### src/rtl/sd1010_pattern_tx.sv
// Serial frame transmitter feeding the 1010 sequence detector: parallel words in over
// valid/ready, MSB-first bits out on dout. Define SD_TX_MARK_EN to build the pattern_mark output.
module sd1010_pattern_tx #(
    parameter int                 WIDTH      = 8,
    parameter int                 GAP_CYCLES = 0,
    parameter logic               IDLE_LEVEL = 1'b0,
    parameter int                 PAT_LEN    = 4,
    parameter logic [PAT_LEN-1:0] PATTERN    = 4'b1010
) (
    input  logic             clk,
    input  logic             reset,
    input  logic [WIDTH-1:0] load_data,
    input  logic             load_valid,
    output logic             load_ready,
    output logic             dout,
    output logic             dout_valid,
    output logic             busy,
`ifdef SD_TX_MARK_EN
    output logic             pattern_mark,
`endif
    output logic             frame_done
);

    typedef enum logic [1:0] {IDLE, SHIFT, GAP} state_t;

    localparam int BW = $clog2(WIDTH + 1);
    localparam int GW = (GAP_CYCLES > 0) ? $clog2(GAP_CYCLES + 1) : 1;
    localparam logic [BW-1:0] BIT_LAST = BW'(WIDTH - 1);
    localparam logic [GW-1:0] GAP_LAST = GW'((GAP_CYCLES > 0) ? GAP_CYCLES - 1 : 0);

    if (WIDTH < 2 || PAT_LEN < 2 || $bits(PATTERN) != PAT_LEN) begin : g_bad_cfg
        $error("sd1010_pattern_tx: illegal WIDTH/PAT_LEN/PATTERN");
    end

    state_t           state, state_nx;
    logic [BW-1:0]    bit_cnt, bit_cnt_nx;
    logic [GW-1:0]    gap_cnt, gap_cnt_nx;
    logic [WIDTH-1:0] sreg, sreg_nx;
    logic             dout_nx, dout_valid_nx, frame_done_nx, busy_nx;
    logic             last_bit, accept;

    // bit_cnt holds the index of the bit currently on dout; 0 marks the LSB cycle
    always_comb begin
        last_bit      = (state == SHIFT) && (bit_cnt == '0);
        load_ready    = (state == IDLE) || (last_bit && (GAP_CYCLES == 0));
        accept        = load_valid & load_ready;
        state_nx      = state;
        bit_cnt_nx    = bit_cnt;
        gap_cnt_nx    = gap_cnt;
        sreg_nx       = sreg;
        dout_nx       = IDLE_LEVEL;
        dout_valid_nx = 1'b0;
        frame_done_nx = 1'b0;
        if (accept) begin
            state_nx      = SHIFT;
            bit_cnt_nx    = BIT_LAST;
            sreg_nx       = {load_data[WIDTH-2:0], 1'b0};
            dout_nx       = load_data[WIDTH-1];
            dout_valid_nx = 1'b1;
        end else begin
            case (state)
                SHIFT: begin
                    if (last_bit) begin
                        bit_cnt_nx = '0;
                        if (GAP_CYCLES > 0) begin
                            state_nx   = GAP;
                            gap_cnt_nx = GAP_LAST;
                        end else begin
                            state_nx = IDLE;
                        end
                    end else begin
                        bit_cnt_nx    = bit_cnt - BW'(1);
                        sreg_nx       = sreg << 1;
                        dout_nx       = sreg[WIDTH-1];
                        dout_valid_nx = 1'b1;
                        frame_done_nx = (bit_cnt == BW'(1));
                    end
                end
                GAP: begin
                    if (gap_cnt == '0) begin
                        state_nx = IDLE;
                    end else begin
                        gap_cnt_nx = gap_cnt - GW'(1);
                    end
                end
                default: ;
            endcase
        end
        busy_nx = (state_nx != IDLE);
    end

    always_ff @(posedge clk or posedge reset) begin
        if (reset) begin
            state      <= IDLE;
            bit_cnt    <= '0;
            gap_cnt    <= '0;
            dout       <= IDLE_LEVEL;
            dout_valid <= 1'b0;
            busy       <= 1'b0;
            frame_done <= 1'b0;
        end else begin
            state      <= state_nx;
            bit_cnt    <= bit_cnt_nx;
            gap_cnt    <= gap_cnt_nx;
            dout       <= dout_nx;
            dout_valid <= dout_valid_nx;
            busy       <= busy_nx;
            frame_done <= frame_done_nx;
        end
    end

    // Shift data carries no control meaning, so it is left out of reset
    always_ff @(posedge clk) begin
        sreg <= sreg_nx;
    end

`ifdef SD_TX_MARK_EN
    localparam int FW = $clog2(PAT_LEN + 1);

    logic [PAT_LEN-1:0] hist, hist_nx;
    logic [FW-1:0]      fill, fill_nx;
    logic               mark_nx;

    // Mark is registered, so it compares the upcoming line bit against the shifted history
    always_comb begin
        hist_nx = {hist[PAT_LEN-2:0], dout};
        fill_nx = (fill == FW'(PAT_LEN)) ? fill : fill + FW'(1);
        mark_nx = (fill_nx >= FW'(PAT_LEN - 1)) &&
                  ({hist_nx[PAT_LEN-2:0], dout_nx} == PATTERN);
    end

    always_ff @(posedge clk or posedge reset) begin
        if (reset) begin
            hist         <= {PAT_LEN{IDLE_LEVEL}};
            fill         <= '0;
            pattern_mark <= 1'b0;
        end else begin
            hist         <= hist_nx;
            fill         <= fill_nx;
            pattern_mark <= mark_nx;
        end
    end
`endif

endmodule
### config.mk
export PLATFORM = asap7
export DESIGN_NAME = sd1010_pattern_tx
export DESIGN_NICKNAME = d
export VERILOG_FILES = /design/src/rtl/sd1010_pattern_tx.sv
export SDC_FILE = /design/constraint.sdc
export NUM_CORES = 1
export LEC_CHECK = 0
export BUFFER_PORTS_ARGS = -buffer_cell BUFx3_ASAP7_75t_R
export CAP_MARGIN = 10
export CORE_MARGIN = 2.5
export CORE_UTILIZATION = 50
export CORNER = BC
export CTS_BUF_LIST = BUFx16f_ASAP7_75t_R
export DETAILED_ROUTE_END_ITERATION = 10
export MAX_ROUTING_LAYER = M5
export PLACE_DENSITY = 0.74
export SLEW_MARGIN = 5
export SYNTH_ARGS = -nofsm -noshare
export SYNTH_HDL_FRONTEND = slang
export SYNTH_SLANG_ARGS = --single-unit
export TNS_END_PERCENT = 50
### constraint.sdc
# times in ps, capacitances in fF
create_clock -name clk -period 417 [get_ports clk]
set_input_delay 125.1 -clock clk [delete_from_list [all_inputs] [get_ports clk]]
set_output_delay 125.1 -clock clk [all_outputs]
set_load 5 [all_outputs]
==> results of run 1 <==
[cell usage after synthesis, drive strengths merged]
cell / instances / share of area
TIEHI: 1 / 0.0039
DFFASRHQN: 9 / 0.30
AOI21: 2 / 0.021
OA21: 1 / 0.0091
BUF: 3 / 0.023
AO221: 1 / 0.013
INV: 10 / 0.039
OR2: 1 / 0.010
DFFHQN: 7 / 0.18
AOI221: 6 / 0.11
AND3: 12 / 0.093
AND4: 1 / 0.010
NOR3: 1 / 0.014
NAND2: 1 / 0.0078
OA211: 1 / 0.010
AO32: 1 / 0.010
OAI21: 1 / 0.010
OR3: 1 / 0.0078
NOR2: 10 / 0.083
AND5: 1 / 0.010
AND2: 4 / 0.031
[final cells by class]
cell class | count | area [µm²] | share of cell area
Inverter | 10 | 0.437 | 0.0299
Timing Repair Buffer | 15 | 1.31 | 0.0897
Multi-Input combinational cell | 45 | 5.07 | 0.347
Sequential cell | 16 | 5.45 | 0.373
Clock buffer | 3 | 0.962 | 0.0658
Tap cell | 32 | 0.933 | 0.0638
Tie cell | 9 | 0.394 | 0.0269
Clock inverter | 1 | 0.0583 | 0.00399
[state kept, by name, indices dropped and copies added (netlist names)]
name	flops
sreg	7
bit_cnt	4
state	2
dout	1
dout_valid	1
frame_done	1
[where the power goes]
group | total (W) | internal (W) | leakage (nW) | switching (W)
clock | 0.0000913 | 0.0000663 | 1.01 | 0.0000250
sequential | 0.000118 | 0.0000978 | 2.11 | 0.0000198
combinational | 0.000144 | 0.0000673 | 4.43 | 0.0000768
[per-layer routing]
layer  GRT usage  part of all wire
M7             -                 0
M6             -                 0
M5        0.0173             0.072
M4        0.0275              0.12
M3        0.0417              0.41
M2        0.0593              0.39
[worst paths after layout]
check                      slack, ps                     end                   start  cells after the start
hold reg to reg                   42       sreg[5]$_DFFE_PP_       sreg[5]$_DFFE_PP_                      1
setup reg to reg                 235      state[0]$_DFF_PP0_      state[1]$_DFF_PP0_                      3
hold / removal                    42       sreg[5]$_DFFE_PP_       sreg[5]$_DFFE_PP_                      1
setup / recovery                 113              load_ready  bit_cnt[0]$_DFFE_PP0P_                      4
max in group asynchronous        299  bit_cnt[2]$_DFFE_PP0P_                   reset                      2
min in group asynchronous        107  bit_cnt[1]$_DFFE_PP0P_                   reset                      2
[per-stage QoR]
step,total power (W),cells,worst slack (ps)
final,0.000353,131,113
after floorplan,0.000239,83,148
after global routing,0.000364,131,110
after CTS,0.000355,131,112
after global placement,0.000261,127,145
after detailed placement,0.000263,127,144
[cells by family (layout without fill, tap and decap cells)]
kind of cell | Yosys count | in the layout | synth area share
other cells | 1 | 9 | 0.00388
compound gates | 13 | 13 | 0.182
simple gates | 32 | 32 | 0.268
flops | 16 | 16 | 0.484
buf+inv | 13 | 29 | 0.0621
[worst max-delay path: cells and delay by family (launching register included)]
family	cells	cell delay, ps
and+or+nand+nor	3	81
DFF	1	51
buffers and inverters	1	16
==> impl_metrics.toml, run 1 <==
[outcome]
outcome = "finished clean"

[clock_tree]
clk_latency_ps = 29
clock_path_buffers = 2
cts_hold_buffers = 0
clock_sinks = 16
cts_setup_buffers = 0
cts_root_buffer = "BUFx16f"
cts_resized = 0
h-tree-depth = 1
path_clk_slew_ps = 8
cts_buffers = 3
cts_tree = "built"

[synthesis]
ys_seq_elements = 16
ys_types = 23
syn_area_um2 = 11.3
ys_seq_area_frac = 0.484
yosysWarnings = 1
synth.avg_cell_area_um2 = 0.150
syn_inst = 75

[routing]
ant_nets = 0
wl_m3_um = 85
via_per_inst = 5.53
wl_per_cell_um = 1.60
vias = 724
dr_wl_m4_um = 25
routed_wl_um = 209
first_pass_iters = 2
dr.first_iter.drc_count = 23
wl_m2_um = 82
drc_errors = 0

[die]
fp.dieArea_um2 = 95.0
initial_core_util = 0.555
die_h_um = 9.75
num_rows = 16
die_w_um = 9.75
boundaryPins = 16
placeableCoreArea_um2 = 20.3

[global_route]
grt_pass1_vias = 715
grt_overflow = 0
grt_util_all_layers = 0.0377
grt_pass1_wl_um = 342
grt_start_max_net_pins = 20

[finish]
fin_util = 0.721
fill_cells = 103
fin_area_um2 = 14.6
diodes = 0
drive_above_1_share = 0.283
syn_to_final_growth_pct = 29.8
final_cell_mix = "15 x BUFx3, 12 x AND3x1, 10 x INVx1"
nets = 111
final_common_cell = "BUFx3"

[placed_design]
hpwl_um = 156
port_buffers = 15
gp_congestion = 0.484
dpl_cell_area_um2 = 13.6

[critical_path]
arrival_ps = 179
slowest_stage = "DFFASRHQNx1"
required_ps = 292
critPathLaunchType = "register"
end_kind = "primary output"
worst-path-max-fanout = 12
slowest_delay_ps = 51
path_cells = "AND4x2 -> OR2x4 -> AND2x2 -> BUFx3"
crit_type = "register to primary output"

[timing]
hold_viol = 0
finClkSkew_ps = 1.65
finalSetupTns_ps = 0
maxSlewViolCount = 0
period_minus_slack_ps = 304
period_share = 0.728
slew_headroom = 0.677
rsz0062_at_grt = "false"
worst_hold_slack_ps = 42.0
fmax_ghz = 3.29
setup_viol = 0
worst_pin_slew_ps = 104

[min_path]
hp-class = "register to register"

[job]
drv_cap = 0

[pwr]
leakagePower_nw = 7.55
p_per_area_mw_per_mm2 = 24100
ir_drop_mv = 8.25
(Power assumes the default switching activity.)
==> run 2, diff against run 1 <==
- clock period: 417 -> 310 ps (I/O delays scaled with it)
==> impl_metrics.toml, run 2 (synthesis gave the netlist of run 1 again) <==
[critical_path]
slowest_stage = "DFFASRHQNx1"
path_buf_inv = 1
critPathLaunchType = "register"
reg2reg_depth = 4
arrival_ps = 180
crit_type = "register to primary output"
required_ps = 217
slowest_delay_ps = 51
end_kind = "primary output"
worst-path-max-fanout = 12
crit_cells = 4
cp_top_family = "simple AND/OR/NAND/NOR gates"
path_cells = "AND4x2 -> OR2x4 -> AND2x2 -> BUFx3"

[routing]
routed_wl_um = 212
drc_errors = 0
vias = 751
ant_nets = 0
first_pass_iters = 2
via_per_inst = 5.69
wl_per_cell_um = 1.61
dr.first_iter.drc_count = 34

[clock_tree]
clk_latency_ps = 28
cts_resized = 0
clock_sinks = 16
cts_hold_buffers = 0
path_clk_slew_ps = 8
cts_buffers = 3
h-tree-depth = 1
clock_path_buffers = 2
cts_root_buffer = "BUFx16f"
cts_setup_buffers = 0
cts_tree = "built"

[finish]
diodes = 0
fill_cells = 103
reg_top3 = "sreg (7), bit_cnt (4), state (2)"
final_cell_mix = "16 x BUFx3, 12 x AND3x1, 11 x INVx1"
syn_to_final_growth_pct = 30.4
final_common_cell = "BUFx3"
multiInputGateArea_um2 = 5.07
nets = 112
largest_reg_flops = 7
drive_above_1_share = 0.280
fin_util = 0.724
regArea_um2 = 5.45
top_register = "sreg"

[job]
drv_cap = 0

[global_route]
grt_overflow = 0
grt_util_all_layers = 0.0352
grt_pass1_wl_um = 332
grt_start_max_net_pins = 20
grt_pass1_vias = 685

[min_path]
hold_path_depth = 1
hp-class = "register to register"

[timing]
finClkSkew_ps = 1.76
period_minus_slack_ps = 273
period_share = 0.880
rsz0062_at_grt = "false"
fmax_ghz = 3.67
slew_headroom = 0.808
finalSetupTns_ps = 0
worst_pin_slew_ps = 61.4
maxSlewViolCount = 0
setup_viol = 0
hold_viol = 0

[placed_design]
port_buffers = 15
gp_congestion = 0.483
hpwl_um = 157

[die]
die_h_um = 9.75
fp.dieArea_um2 = 95.0
placeableCoreArea_um2 = 20.3
boundaryPins = 16
initial_core_util = 0.555
num_rows = 16
die_w_um = 9.75

[pwr]
p_per_area_mw_per_mm2 = 32200
ir_drop_mv = 10.3
leakagePower_nw = 7.69

[outcome]
outcome = "finished clean"
-- run 2: worst reg2reg max path: cells and delay by family (launching register included) --
| kind | cells | stage delay (ps) |
|---|---|---|
| DFF | 1 | 51 |
| AOI/OAI and AO/OA | 2 | 65 |
| and+or+nand+nor | 2 | 51 |
-- run 2: power breakdown --
| part | leakage, nW | switching [W] | internal, W |
|---|---|---|---|
| combinational | 4.59 | 0.000104 | 0.0000907 |
| clock | 0.995 | 0.0000321 | 0.0000889 |
| sequential | 2.11 | 0.0000267 | 0.000132 |
-- run 2: cell type report --
| class | instances | area share |
|---|---|---|
| Clock buffer | 3 | 0.0655 |
| Clock inverter | 1 | 0.00298 |
| Inverter | 10 | 0.0298 |
| Multi-Input combinational cell | 45 | 0.345 |
| Sequential cell | 16 | 0.371 |
| Tap cell | 32 | 0.0635 |
| Tie cell | 9 | 0.0268 |
| Timing Repair Buffer | 16 | 0.0952 |
-- run 2: path summary, 6_finish.rpt --
| kind | end | start | slack [ps] |
|---|---|---|---|
| max in group asynchronous | bit_cnt[2]$_DFFE_PP0P_ | reset | 224 |
| worst min register to register | sreg[6]$_DFFE_PP_ | sreg[6]$_DFFE_PP_ | 42 |
| worst max-delay path | load_ready | bit_cnt[0]$_DFFE_PP0P_ | 37 |
| worst max register to register | sreg[1]$_SDFFCE_PN0P_ | bit_cnt[0]$_DFFE_PP0P_ | 133 |
| worst min-delay path | sreg[6]$_DFFE_PP_ | sreg[6]$_DFFE_PP_ | 42 |
| min in group asynchronous | frame_done$_DFF_PP0_ | reset | 75 |
-- run 2: through the flow --
stage	std cells	setup slack (ps)	area (µm²)	hold WS, ps	total power (W)
2_1_floorplan	83	73.1	11.6	39.6	0.000322
3_3_place_gp	128	70.2	13.7	41.3	0.000351
3_5_place_dp	128	68.8	13.7	41.3	0.000353
4_1_cts	132	38.4	14.7	42.1	0.000475
5_1_grt	132	32.6	14.7	43.2	0.000487
6_report	132	37.2	14.7	42.1	0.000474
-- run 2: layer usage --
layer,vias to the layer above,share of wire,routed length (µm),GRT usage
M3,39,0.40,85,0.0407
M5,0,0.066,14,0.0160
M4,17,0.10,22,0.0192
M2,395,0.42,89,0.0591
M7,-,0,0,-
M6,0,0,0,-
M1,300,-,-,-
